### config.mk
export PLATFORM = ihp-sg13g2
export DESIGN_NAME = seq_divider_flat
export DESIGN_NICKNAME = d
export VERILOG_FILES = /design/src/rtl/seq_divider_if.sv /design/src/rtl/seq_divider.sv /design/src/flat_wrapper.sv
export SDC_FILE = /design/constraint.sdc
export NUM_CORES = 1
export LEC_CHECK = 0
export BUFFER_PORTS_ARGS = -buffer_cell sg13g2_buf_2
export CELL_PAD_IN_SITES_DETAIL_PLACEMENT = 1
export CELL_PAD_IN_SITES_GLOBAL_PLACEMENT = 1
export CORE_MARGIN = 20
export CORE_UTILIZATION = 50
export CTS_CLUSTER_DIAMETER = 120
export DETAILED_ROUTE_END_ITERATION = 16
export PLACE_DENSITY_LB_ADDON = 0.1
export SLEW_MARGIN = 20
export SYNTH_ARGS = -nofsm -noshare
export SYNTH_HDL_FRONTEND = slang
export SYNTH_SLANG_ARGS = --single-unit
### constraint.sdc
create_clock -name clk -period 5.18 [get_ports clk]
set_input_delay 1.036 -clock clk [delete_from_list [all_inputs] [get_ports clk]]
set_output_delay 1.036 -clock clk [all_outputs]
set_load 0.005 [all_outputs]
### src/rtl/seq_divider_if.sv
// Start/done handshake and result bus for the shared sequential divider.
// The requester drives the operands and start; the divider returns results and status.
interface seq_divider_if #(
    parameter int unsigned WIDTH = 16
) ();

    logic             start;
    logic [WIDTH-1:0] dividend;
    logic [WIDTH-1:0] divisor;
    logic [WIDTH-1:0] quotient;
    logic [WIDTH-1:0] remainder;
    logic             busy;
    logic             done;
    logic             div_by_zero;

    modport master (
        output start,
        output dividend,
        output divisor,
        input  quotient,
        input  remainder,
        input  busy,
        input  done,
        input  div_by_zero
    );

    modport slave (
        input  start,
        input  dividend,
        input  divisor,
        output quotient,
        output remainder,
        output busy,
        output done,
        output div_by_zero
    );

endinterface

### src/rtl/seq_divider.sv
// Unsigned restoring shift-subtract divider: fixed WIDTH+1 cycle latency,
// one quotient bit per RUN cycle, divide-by-zero short-circuits straight to DONE.
module seq_divider #(
    parameter int unsigned WIDTH = 16
) (
    input  logic         clk,
    input  logic         rst,
    seq_divider_if.slave bus
);

    localparam int unsigned CNT_W = $clog2(WIDTH);
    localparam int unsigned PR_W  = WIDTH + 1;
    localparam int unsigned TR_W  = WIDTH + 2;

    typedef enum logic [1:0] {
        S_IDLE = 2'd0,
        S_RUN  = 2'd1,
        S_DONE = 2'd2
    } state_t;

    state_t state;
    state_t state_next;

    logic [PR_W-1:0]  partial_rem;
    logic [WIDTH-1:0] dividend_sh;
    logic [WIDTH-1:0] divisor_q;
    logic [CNT_W-1:0] cnt;

    logic [WIDTH-1:0] quotient_q;
    logic [WIDTH-1:0] remainder_q;
    logic             done_q;
    logic             dbz_q;

    logic             accept;
    logic             last_iter;
    logic             divisor_zero;

    logic [TR_W-1:0]  shifted;
    logic [TR_W-1:0]  trial;
    logic             trial_neg;
    logic [PR_W-1:0]  rem_next;
    logic [WIDTH-1:0] quo_next;

    assign divisor_zero = (bus.divisor == '0);

    // State register
    always_ff @(posedge clk) begin
        if (rst) begin
            state <= S_IDLE;
        end else begin
            state <= state_next;
        end
    end

    // Next-state and control strobes
    always_comb begin
        state_next = state;
        accept     = 1'b0;
        last_iter  = 1'b0;
        case (state)
            S_IDLE: begin
                if (bus.start) begin
                    accept     = 1'b1;
                    state_next = divisor_zero ? S_DONE : S_RUN;
                end
            end
            S_RUN: begin
                if (cnt == CNT_W'(WIDTH - 1)) begin
                    last_iter  = 1'b1;
                    state_next = S_DONE;
                end
            end
            S_DONE: begin
                state_next = S_IDLE;
            end
            default: begin
                state_next = S_IDLE;
            end
        endcase
    end

    // One restoring iteration; the extra top bit keeps the trial sign visible
    always_comb begin
        shifted   = {partial_rem, dividend_sh[WIDTH-1]};
        trial     = shifted - TR_W'(divisor_q);
        trial_neg = trial[TR_W-1];
        rem_next  = trial_neg ? shifted[PR_W-1:0] : trial[PR_W-1:0];
        quo_next  = {dividend_sh[WIDTH-2:0], ~trial_neg};
    end

    // Datapath and result registers
    always_ff @(posedge clk) begin
        if (rst) begin
            partial_rem <= '0;
            dividend_sh <= '0;
            divisor_q   <= '0;
            cnt         <= '0;
            quotient_q  <= '0;
            remainder_q <= '0;
            done_q      <= 1'b0;
            dbz_q       <= 1'b0;
        end else begin
            done_q <= (state_next == S_DONE);
            if (accept) begin
                partial_rem <= '0;
                dividend_sh <= bus.dividend;
                divisor_q   <= bus.divisor;
                cnt         <= '0;
                dbz_q       <= divisor_zero;
                if (divisor_zero) begin
                    quotient_q  <= '1;
                    remainder_q <= bus.dividend;
                end
            end else if (state == S_RUN) begin
                partial_rem <= rem_next;
                dividend_sh <= quo_next;
                cnt         <= cnt + CNT_W'(1);
                if (last_iter) begin
                    quotient_q  <= quo_next;
                    remainder_q <= rem_next[WIDTH-1:0];
                end
            end
        end
    end

    assign bus.quotient    = quotient_q;
    assign bus.remainder   = remainder_q;
    assign bus.done        = done_q;
    assign bus.div_by_zero = dbz_q;
    assign bus.busy        = (state != S_IDLE);

endmodule

### src/flat_wrapper.sv
// flat-port wrapper written by rule: the top's interface ports become plain ports
module seq_divider_flat 
#(
    parameter int unsigned WIDTH = 16
)
  (clk, rst, bus_start, bus_dividend, bus_divisor, bus_quotient, bus_remainder, bus_busy, bus_done, bus_div_by_zero);
  seq_divider_if #(.WIDTH(WIDTH)) bus_i ();
  input  logic clk;
  input  logic rst;
  input wire logic [$bits(bus_i.start)-1:0] bus_start;
  input wire logic [$bits(bus_i.dividend)-1:0] bus_dividend;
  input wire logic [$bits(bus_i.divisor)-1:0] bus_divisor;
  output wire logic [$bits(bus_i.quotient)-1:0] bus_quotient;
  output wire logic [$bits(bus_i.remainder)-1:0] bus_remainder;
  output wire logic [$bits(bus_i.busy)-1:0] bus_busy;
  output wire logic [$bits(bus_i.done)-1:0] bus_done;
  output wire logic [$bits(bus_i.div_by_zero)-1:0] bus_div_by_zero;
  assign bus_i.start = bus_start;
  assign bus_i.dividend = bus_dividend;
  assign bus_i.divisor = bus_divisor;
  assign bus_quotient = bus_i.quotient;
  assign bus_remainder = bus_i.remainder;
  assign bus_busy = bus_i.busy;
  assign bus_done = bus_i.done;
  assign bus_div_by_zero = bus_i.div_by_zero;
  seq_divider #(.WIDTH(WIDTH)) u_core (.clk(clk), .rst(rst), .bus(bus_i));
endmodule
==> results_dict.tcl, run 1 <==
set metrics [dict create \
    status "complete, but fails checks" \
    violations "max-fanout violations" \
    overflow 0 \
    dp.cells 763 \
    wl_mm 20.08 \
    yosys-top-cells-count "88 x dfrbpq_1, 80 x nand2_1, 59 x nor2_1" \
    fin_skew_ns 0.004533 \
    cts-resized-gates 0 \
    power_density_mw_per_mm2 149.6 \
    cp-end-kind "register" \
    ir_worst_vdd_mv 1.556 \
    drc 0 \
    synthMuxAreaShare_pct 0.5897 \
    routed.top_layer "Metal4" \
    timing.final.crit_share_pct 53.87 \
    synth_top_area_share_pct 46.70 \
    cts_hold_buf 0 \
    port_buffers 69 \
    cts_root_buf "buf_4" \
    ant_nets 0 \
    cts-buffers-inserted 17 \
    critical_path_class "register to register" \
    antenna_found_initial 0 \
    n_antenna_cell 0 \
    start_kind "register" \
    worstHoldStart "u_core.bus.quotient[1]$_SDFFE_PP0P_" \
    grt_setup_unrepaired "no" \
    hold_ws_ns 0.3120 \
    grt_use_total_pct 8.909 \
    drv_fanout 1 \
    die_height_microns 175.9 \
    final_cells 788 \
    synth_xor_area_share_pct 5.032 \
    cap_violations 0 \
    io_pins 70 \
    grt_max_degree 17 \
    cp.arrival_ns 2.98 \
    start_util_pct 51.55 \
    fillCellCount 1281 \
    dr_wl_metal4_microns 339 \
    insertion_delay_ns 0.34 \
    via_count 4618 \
    yosys_warnings 1 \
    clk_pin_slew_ns 0.04 \
    synth_compound_area_share_pct 17.35 \
    setup_ws_ns 2.389 \
    max_slew_margin_pct 77.54 \
    dpl.hpwl_mm 16.30 \
    cts_tree "done" \
    yosys-top-cells-area "dfrbpq_1 47%, nand2_1 6.3%, a21oi_1 5.7%" \
    synth-seq-cells 88 \
    syn_area_sq_mm 0.009232 \
    cp_max_fo 8 \
    wire_per_inst_microns 25.48 \
    max_freq_ghz 0.3584 \
    first_global_vias 4724 \
    cts_htree_levels 4 \
    finalHoldViolations 0 \
    synthFlopType "dfrbpq_1" \
    synthToLayoutAreaGrowth_pct 17.53 \
    dr.pass1.iters 4 \
    pre_cts_ws_ns 2.020 \
    crit_required_ns 5.37 \
    cts.sinks 88 \
    die_w_microns 175.9 \
    dieArea_sq_mm 0.03093 \
    tightest_slew_ns 0.5631 \
    power.total_mw 1.623 \
    rows 35 \
    cts_setup_buffers 0 \
    synthSimpleGateAreaFrac_pct 24.55 \
    taps 0 \
    seq_area_frac_synth_pct 46.70 \
    vias_per_cell 5.860 \
    setup_violations 0 \
    layout.nets 817 \
    startpoint "u_core.dividend_sh[15]$_SDFFE_PP0P_" \
    drive_gt1_share_pct 12.82 \
    yosysMostFrequentCell "dfrbpq_1" \
    grt_first_pass_wirelength_mm 31.47 \
    core-area_sq_mm 0.01791 \
    drv_slew 0 \
    reg2reg_from "u_core.dividend_sh[15]$_SDFFE_PP0P_" \
    syn-instance-count 610 \
    p_leak_nw 397.6 \
    yosysTopAreaCell "dfrbpq_1" \
    synthDistinctLibCells 32 \
    drt-initial-drc-count 190 \
    synth_comb_area_leader "simple AND/OR/NAND/NOR gates" \
    min_path_type "register to register" \
    avgSynthCellArea_sq_um 15.13 \
    routedLengthmetal2_mm 11.46 \
    cts_buffer_depth 2 \
    finalWeightedCongestion 0.5188 \
    tns_ns 0 \
    wl_metal3_mm 8.282 \
    period_minus_slack_ns 2.791 \
]
-- power breakdown --
group | internal, mW | switching [mW] | total, mW
registers | 0.949 | 0.0183 | 0.967
clock network | 0.238 | 0.185 | 0.423
logic | 0.0873 | 0.145 | 0.233
-- kinds of logic (layout without fill, tap and decap cells) --
kind of cell / Yosys count / after routing
multiplexers: 3 / 3
AO/OA/AOI/OAI: 159 / 159
AND/OR/NAND/NOR: 257 / 257
flip-flops: 88 / 88
other: 1 / 88
XOR/XNOR: 32 / 32
buffers and inverters: 70 / 161
-- flip-flops by register name, summed over array words and instances (netlist names) --
name,count
u_core.state,1
u_core.bus.remainder,16
u_core.dividend_sh,16
u_core.bus.div_by_zero,1
u_core.partial_rem,17
u_core.cnt,4
u_core.bus.done,1
u_core.bus.quotient,16
u_core.divisor_q,16
-- through the flow --
step / util (%) / instance area [sq um]
after detailed placement: 58.16 / 10410
final: 60.59 / 10850
after CTS: 60.59 / 10850
after global placement: 58.16 / 10410
after global routing: 60.59 / 10850
after floorplan: - / 9863
-- worst max-delay path: stages (launching register included) --
cell,delay (ns)
dfrbpq_1,0.21
nand2b_2,0.14
o21ai_1,0.21
a21o_1,0.18
nand3b_1,0.20
a22oi_1,0.30
or3_1,0.17
nand4_1,0.47
buf_1,0.28
nor3_1,0.16
xnor2_1,0.15
a221oi_1,0.18
-- worst paths after layout --
kind | end | slack [ns] | cells after the start
worst min-delay path | u_core.bus.quotient[1]$_SDFFE_PP0P_ | 0.31 | 2
worst min register to register | u_core.bus.quotient[1]$_SDFFE_PP0P_ | 0.31 | 2
worst max register to register | u_core.bus.remainder[0]$_SDFFE_PP0P_ | 2.39 | 11
worst max-delay path | u_core.bus.remainder[0]$_SDFFE_PP0P_ | 2.39 | 11
-- routing by layer --
layer	vias up	track usage, %
Metal3	58	12.84
Metal4	0	0.08802
Metal5	-	0
Metal1	2437	-
Metal2	2123	24.07
-- final cells by class --
type | count | area, sq um | share of cell area, %
clock buffer | 17 | 391.9 | 3.612
clock inverter | 8 | 43.55 | 0.4013
inverter | 19 | 103.4 | 0.9532
multi-input combinational | 451 | 4387 | 40.43
sequential | 88 | 4311 | 39.73
tie | 88 | 638.7 | 5.886
timing repair buffer | 117 | 974.3 | 8.980
-- cells in the final DEF, fill, tap and decap left out, types with 7 or more instances in the layout --
master    Yosys  routed
a22oi_1      21      21
a21o_1       17      17
nor4_1        7       7
xor2_1        8       8
nor3_1       27      27
a21oi_1      58      58
xnor2_1      24      24
dfrbpq_1     88      88
buf_1        42      48
inv_1        19      27
nor2_1       59      59
nand2b_1     17      17
nand3_1      19      19
buf_2         4      69
nor3_2        8       8
nand2_1      80      80
o21ai_1      52      52
buf_8         1      16
tiehi         1      88
nor2b_1      12      12
a221oi_1     11      11
Power figures use the tool's default switching activity.
==> run 2, diff against run 1 <==
--- a/config.mk
+++ b/config.mk
@@ -9,7 +9,7 @@
 export CELL_PAD_IN_SITES_DETAIL_PLACEMENT = 1
 export CELL_PAD_IN_SITES_GLOBAL_PLACEMENT = 1
 export CORE_MARGIN = 20
-export CORE_UTILIZATION = 50
+export CORE_UTILIZATION = 46
 export CTS_CLUSTER_DIAMETER = 120
 export DETAILED_ROUTE_END_ITERATION = 16
 export PLACE_DENSITY_LB_ADDON = 0.1
==> constraint.sdc (replaced) <==
create_clock -name clk -period 2.8 [get_ports clk]
set_input_delay 0.56 -clock clk [delete_from_list [all_inputs] [get_ports clk]]
set_output_delay 0.56 -clock clk [all_outputs]
set_load 0.005 [all_outputs]
==> results_dict.tcl, run 2 (synthesis results as in run 1) <==
set metrics [dict create \
    cap_violations 0 \
    largest_reg_flops 17 \
    vias_per_cell 5.862 \
    startpoint "u_core.divisor_q[8]$_SDFFE_PP0P_" \
    cp.buffers_inverters 2 \
    tightest_slew_ns 0.3507 \
    violations "max-fanout violations" \
    dieArea_sq_mm 0.03300 \
    cts_hold_buf 0 \
    power_density_mw_per_mm2 310.9 \
    core-area_sq_mm 0.01920 \
    via_count 4637 \
    ir_worst_vdd_mv 5.877 \
    drv_fanout 1 \
    hold_ws_ns 0.3136 \
    reg2reg_from "u_core.divisor_q[8]$_SDFFE_PP0P_" \
    timing.final.crit_share_pct 81.58 \
    placed_area_sq_mm 0.01044 \
    slowest_delay_ns 0.22 \
    antenna_found_initial 0 \
    cpMaxStageDelayCell "dfrbpq_1" \
    grt_setup_unrepaired "no" \
    power.total_mw 3.491 \
    setup_violations 0 \
    drv_slew 0 \
    dpl.hpwl_mm 16.89 \
    final_cell_mix "88 x dfrbpq_1, 88 x tiehi, 80 x nand2_1, 70 x buf_2, 59 x nor2_1" \
    overflow 0 \
    drive_gt1_share_pct 12.90 \
    cts-resized-gates 0 \
    cts_htree_levels 4 \
    finalHoldViolations 0 \
    ant_nets 0 \
    cts-buffers-inserted 17 \
    tns_ns 0 \
    die_w_microns 181.7 \
    n_antenna_cell 0 \
    insertion_delay_ns 0.30 \
    dr_wl_metal4_microns 481 \
    fin_skew_ns 0.006872 \
    period_minus_slack_ns 2.284 \
    routedLengthmetal2_mm 11.78 \
    cp_max_fo 8 \
    min_path_type "register to register" \
    rows 36 \
    worstHoldStart "u_core.dividend_sh[11]$_SDFFE_PP0P_" \
    taps 0 \
    p_leak_nw 471.2 \
    start_util_pct 48.07 \
    clk_pin_slew_ns 0.03 \
    finalWeightedCongestion 0.5147 \
    grt_use_total_pct 8.498 \
    critical_path_class "register to register" \
    cp-end-kind "register" \
    max_freq_ghz 0.4378 \
    layout.nets 820 \
    cts_buffer_depth 2 \
    wl_metal3_mm 8.295 \
    wire_per_inst_microns 26.01 \
    max_slew_margin_pct 86.01 \
    dr.pass1.iters 4 \
    cts_setup_buffers 0 \
    io_pins 70 \
    regMostFlops "u_core.partial_rem" \
    grt_max_degree 17 \
    path_delay_family "simple AND/OR/NAND/NOR gates" \
    cts.sinks 88 \
    grt_first_pass_wirelength_mm 32.43 \
    wl_mm 20.57 \
    start_kind "register" \
    synthToLayoutAreaGrowth_pct 21.66 \
    cts_root_buf "buf_8" \
    fillCellCount 1330 \
    die_height_microns 181.7 \
    status "complete, but fails checks" \
    cp.arrival_ns 2.45 \
    postLayoutCellArea_sq_mm 0.01123 \
    drt-initial-drc-count 150 \
    port_buffers 69 \
    cts_tree "done" \
    first_global_vias 4797 \
    crit_chain "nand2b_2 -> a221oi_1 -> nand2_1 -> nor3_1 -> a22oi_1 -> o21ai_1 -> nand4_1 -> buf_1 -> buf_1 -> nor3_1 -> xnor2_1 -> a21oi_1" \
    crit_required_ns 2.97 \
    drc 0 \
]
[run 2: final timing paths]
check / to / slack [ns] / depth (start not counted)
worst max-delay path: u_core.partial_rem[1]$_SDFFE_PP0P_ / 0.52 / 12
worst min-delay path: u_core.dividend_sh[11]$_SDFFE_PP0P_ / 0.31 / 2
worst max register to register: u_core.partial_rem[1]$_SDFFE_PP0P_ / 0.52 / 12
worst min register to register: u_core.dividend_sh[11]$_SDFFE_PP0P_ / 0.31 / 2
[run 2: cell type report]
class | instances | area [sq um] | share of cell area [%]
Multi-Input combinational cell | 451 | 4387 | 39.06
Sequential cell | 88 | 4311 | 38.38
Timing Repair Buffer | 120 | 997.9 | 8.885
Clock buffer | 17 | 749.3 | 6.672
Tie cell | 88 | 638.7 | 5.687
Inverter | 19 | 103.4 | 0.9208
Clock inverter | 8 | 43.55 | 0.3877
[run 2: layer usage]
layer | global-route usage (%) | up-vias | part of all wire, %
Metal1 | - | 2446 | -
Metal2 | 23.02 | 2102 | 57
Metal3 | 12.10 | 87 | 40
Metal4 | 0.1892 | 2 | 2.3
Metal5 | 0 | - | 0.063
[run 2: power by group]
| group | switching (mW) | total, mW | internal, mW |
|---|---|---|---|
| combinational | 0.264 | 0.427 | 0.163 |
| sequential | 0.0362 | 1.80 | 1.76 |
| clock | 0.405 | 1.27 | 0.863 |
| total | 0.705 | 3.49 | 2.79 |
[run 2: stage by stage]
| step | utilization (%) | instances | setup slack, ns |
|---|---|---|---|
| floorplan | - | 697 | 1.009 |
| global placement | 54.36 | 766 | 0.4099 |
| detailed placement | 54.36 | 766 | 0.3783 |
| CTS | 58.48 | 791 | 0.5323 |
| global route | 58.48 | 791 | 0.3073 |
| finish | 58.48 | 791 | 0.5157 |
[run 2: worst min-delay path: stages, from the launching register on]
cell	delay, ns
dfrbpq_1	0.19
nand2_1	0.04
a21oi_1	0.05
==> run 3, diff against run 2 <==
==> constraint.sdc (replaced) <==
create_clock -name clk -period 2.2 [get_ports clk]
set_input_delay 0.44 -clock clk [delete_from_list [all_inputs] [get_ports clk]]
set_output_delay 0.44 -clock clk [all_outputs]
set_load 0.005 [all_outputs]
==> results_dict.tcl, run 3 (synthesis results as in run 1) <==
set metrics [dict create \
    fin_skew_ns 0.008561 \
    cp-end-kind "register" \
    reg2reg_slack_ns 0.16 \
    crit_chain "nor2b_1 -> o21ai_1 -> buf_1 -> a21oi_1 -> o21ai_1 -> a221oi_1 -> nor3_1 -> a221oi_1 -> xnor2_1 -> mux2_1 -> nand2b_1" \
    clk_pin_slew_ns 0.03 \
    reg2reg_from "u_core.partial_rem[0]$_SDFFE_PP0P_" \
    postLayoutCellArea_sq_mm 0.01146 \
    ant_nets 0 \
    cts_tree "done" \
    power_density_mw_per_mm2 391.0 \
    crit_required_ns 2.38 \
    tightest_slew_ns 0.4041 \
    regMostFlops "u_core.partial_rem" \
    timing.final.crit_share_pct 92.80 \
    min_path_type "register to register" \
    cts_buffer_depth 2 \
    drv_slew 0 \
    first_global_vias 4926 \
    wl_mm 20.87 \
    dieArea_sq_mm 0.03300 \
    drt-initial-drc-count 307 \
    slowest_delay_ns 0.32 \
    max_freq_ghz 0.4898 \
    die_w_microns 181.7 \
    dpl.hpwl_mm 16.77 \
    rows 36 \
    taps 0 \
    hold_path_end "u_core.dividend_sh[11]$_SDFFE_PP0P_" \
    switching_share_pct 20.28 \
    wire_per_inst_microns 25.58 \
    setup_violations 0 \
    final_cell_mix "88 x tiehi, 86 x dfrbpq_1, 80 x nand2_1, 75 x buf_2, 68 x buf_1" \
    holdPathStages 2 \
    via_count 4708 \
    grt_max_degree 17 \
    power.total_mw 4.480 \
    cap_violations 0 \
    switchingPower_mw 0.9084 \
    drc 0 \
    overflow 0 \
    core-area_sq_mm 0.01920 \
    cts_root_buf "buf_8" \
    worstHoldStart "u_core.dividend_sh[11]$_SDFFE_PP0P_" \
    r2r_cells 11 \
    dp.cells 780 \
    insertion_delay_ns 0.30 \
    dr.pass1.iters 4 \
    antenna_found_initial 0 \
    cp_max_fo 4 \
    pwr-share-clk_pct 36.1 \
    vias_per_cell 5.770 \
    p_comb_share_pct 12.9 \
    violations "max-fanout violations" \
    finalWeightedCongestion 0.5184 \
    largest_reg_flops 17 \
    final_cells 816 \
    io_pins 70 \
    port_buffers 69 \
    r2r-end "u_core.bus.remainder[11]$_SDFFE_PP0P_" \
    cts-buffers-inserted 17 \
    cts_htree_levels 4 \
    layout_commonest_cell "tiehi" \
    period_minus_slack_ns 2.042 \
    seqPwrFrac_pct 51.0 \
    grt_first_pass_wirelength_mm 32.98 \
    cp.arrival_ns 2.22 \
    status "complete, but fails checks" \
    drive_gt1_share_pct 13.97 \
    layout.nets 845 \
    p_leak_nw 451.0 \
    finalHoldViolations 0 \
    placed_area_sq_mm 0.01056 \
    drv_fanout 1 \
    synthToLayoutAreaGrowth_pct 24.12 \
    cts.sinks 88 \
    start_kind "register" \
    cpMaxStageDelayCell "a221oi_1" \
    ir_worst_vdd_mv 5.292 \
    n_antenna_cell 0 \
    max_slew_margin_pct 83.88 \
    die_height_microns 181.7 \
    start_util_pct 48.07 \
    grt_use_total_pct 8.602 \
    critical_path_class "register to register" \
    p_int_mw 3.571 \
]
-- run 3: cell count changes in the layout (fill, tap and decap cells not counted), sizes merged --
cell  change
buf      +25
-- run 3: stage by stage --
stage	hold WS, ns	TNS [ns]	worst slack, ns	utilization (%)
after detailed placement	0.3028	0	0.06121	54.98
after global routing	0.2945	-0.1902	-0.03924	59.67
final	0.3086	0	0.1584	59.67
after CTS	0.2945	0	0.03169	59.11
after global placement	0.2930	0	0.1643	54.98
after floorplan	0.2846	0	0.4088	-
-- run 3: power by group through the flow --
stage               Clock [mW]  Combinational [mW]  Sequential, mW
floorplan                    0               0.433            2.28
global placement             0               0.533            2.30
detailed placement           0               0.551            2.30
CTS                       1.64               0.556            2.28
global route              1.71               0.645            2.29
finish                    1.62               0.580            2.28
-- run 3: layout make-up --
cell class	count	area, sq um
Clock buffer	17	749.3
Clock inverter	8	43.55
Fill cell	1353	7746
Inverter	19	103.4
Multi-Input combinational cell	451	4405
Sequential cell	88	4315
Tie cell	88	638.7
Timing Repair Buffer	145	1203
-- run 3: metal layers --
metal / global-route usage, % / part of all wire [%] / routed length [microns] / vias up
Metal5: 0 / 0 / 0 / -
Metal4: 0.09461 / 2.9 / 605 / 0
Metal3: 12.55 / 41 / 8566 / 80
Metal2: 23.00 / 56 / 11700 / 2137
Metal1: - / - / - / 2491
-- run 3: worst max-delay path by stage --
stage	from	end	slack, ns	cells past startpoint
6_report	u_core.partial_rem[0]$_SDFFE_PP0P_	u_core.bus.remainder[11]$_SDFFE_PP0P_	0.16	11
5_1_grt	u_core.divisor_q[4]$_SDFFE_PP0P_	u_core.partial_rem[1]$_SDFFE_PP0P_	-0.04	13
4_1_cts	u_core.divisor_q[5]$_SDFFE_PP0P_	u_core.partial_rem[9]$_SDFFE_PP0P_	0.03	12
3_5_place_dp	u_core.divisor_q[5]$_SDFFE_PP0P_	u_core.partial_rem[9]$_SDFFE_PP0P_	0.06	12
3_3_place_gp	u_core.dividend_sh[15]$_SDFFE_PP0P_	u_core.partial_rem[9]$_SDFFE_PP0P_	0.16	12
2_1_floorplan	u_core.divisor_q[8]$_SDFFE_PP0P_	u_core.partial_rem[8]$_SDFFE_PP0P_	0.41	13
-- run 3: what timing repair did --
item                       4_1_cts  5_1_grt
resized for setup                0        6
hold endpoints to repair         0        0
setup endpoints to repair        0       32
hold buffers                     0        0
setup buffers                    0       11
-- run 3: worst max-delay path: cells and delay by family (launching register included) --
| family | cells | cell delay, ns |
|---|---|---|
| muxes | 1 | 0.20 |
| buffers and inverters | 1 | 0.11 |
| xor gates and xnor gates | 1 | 0.20 |
| AOI/OAI and AO/OA | 5 | 0.87 |
| DFF | 1 | 0.23 |
| and+or+nand+nor | 3 | 0.32 |
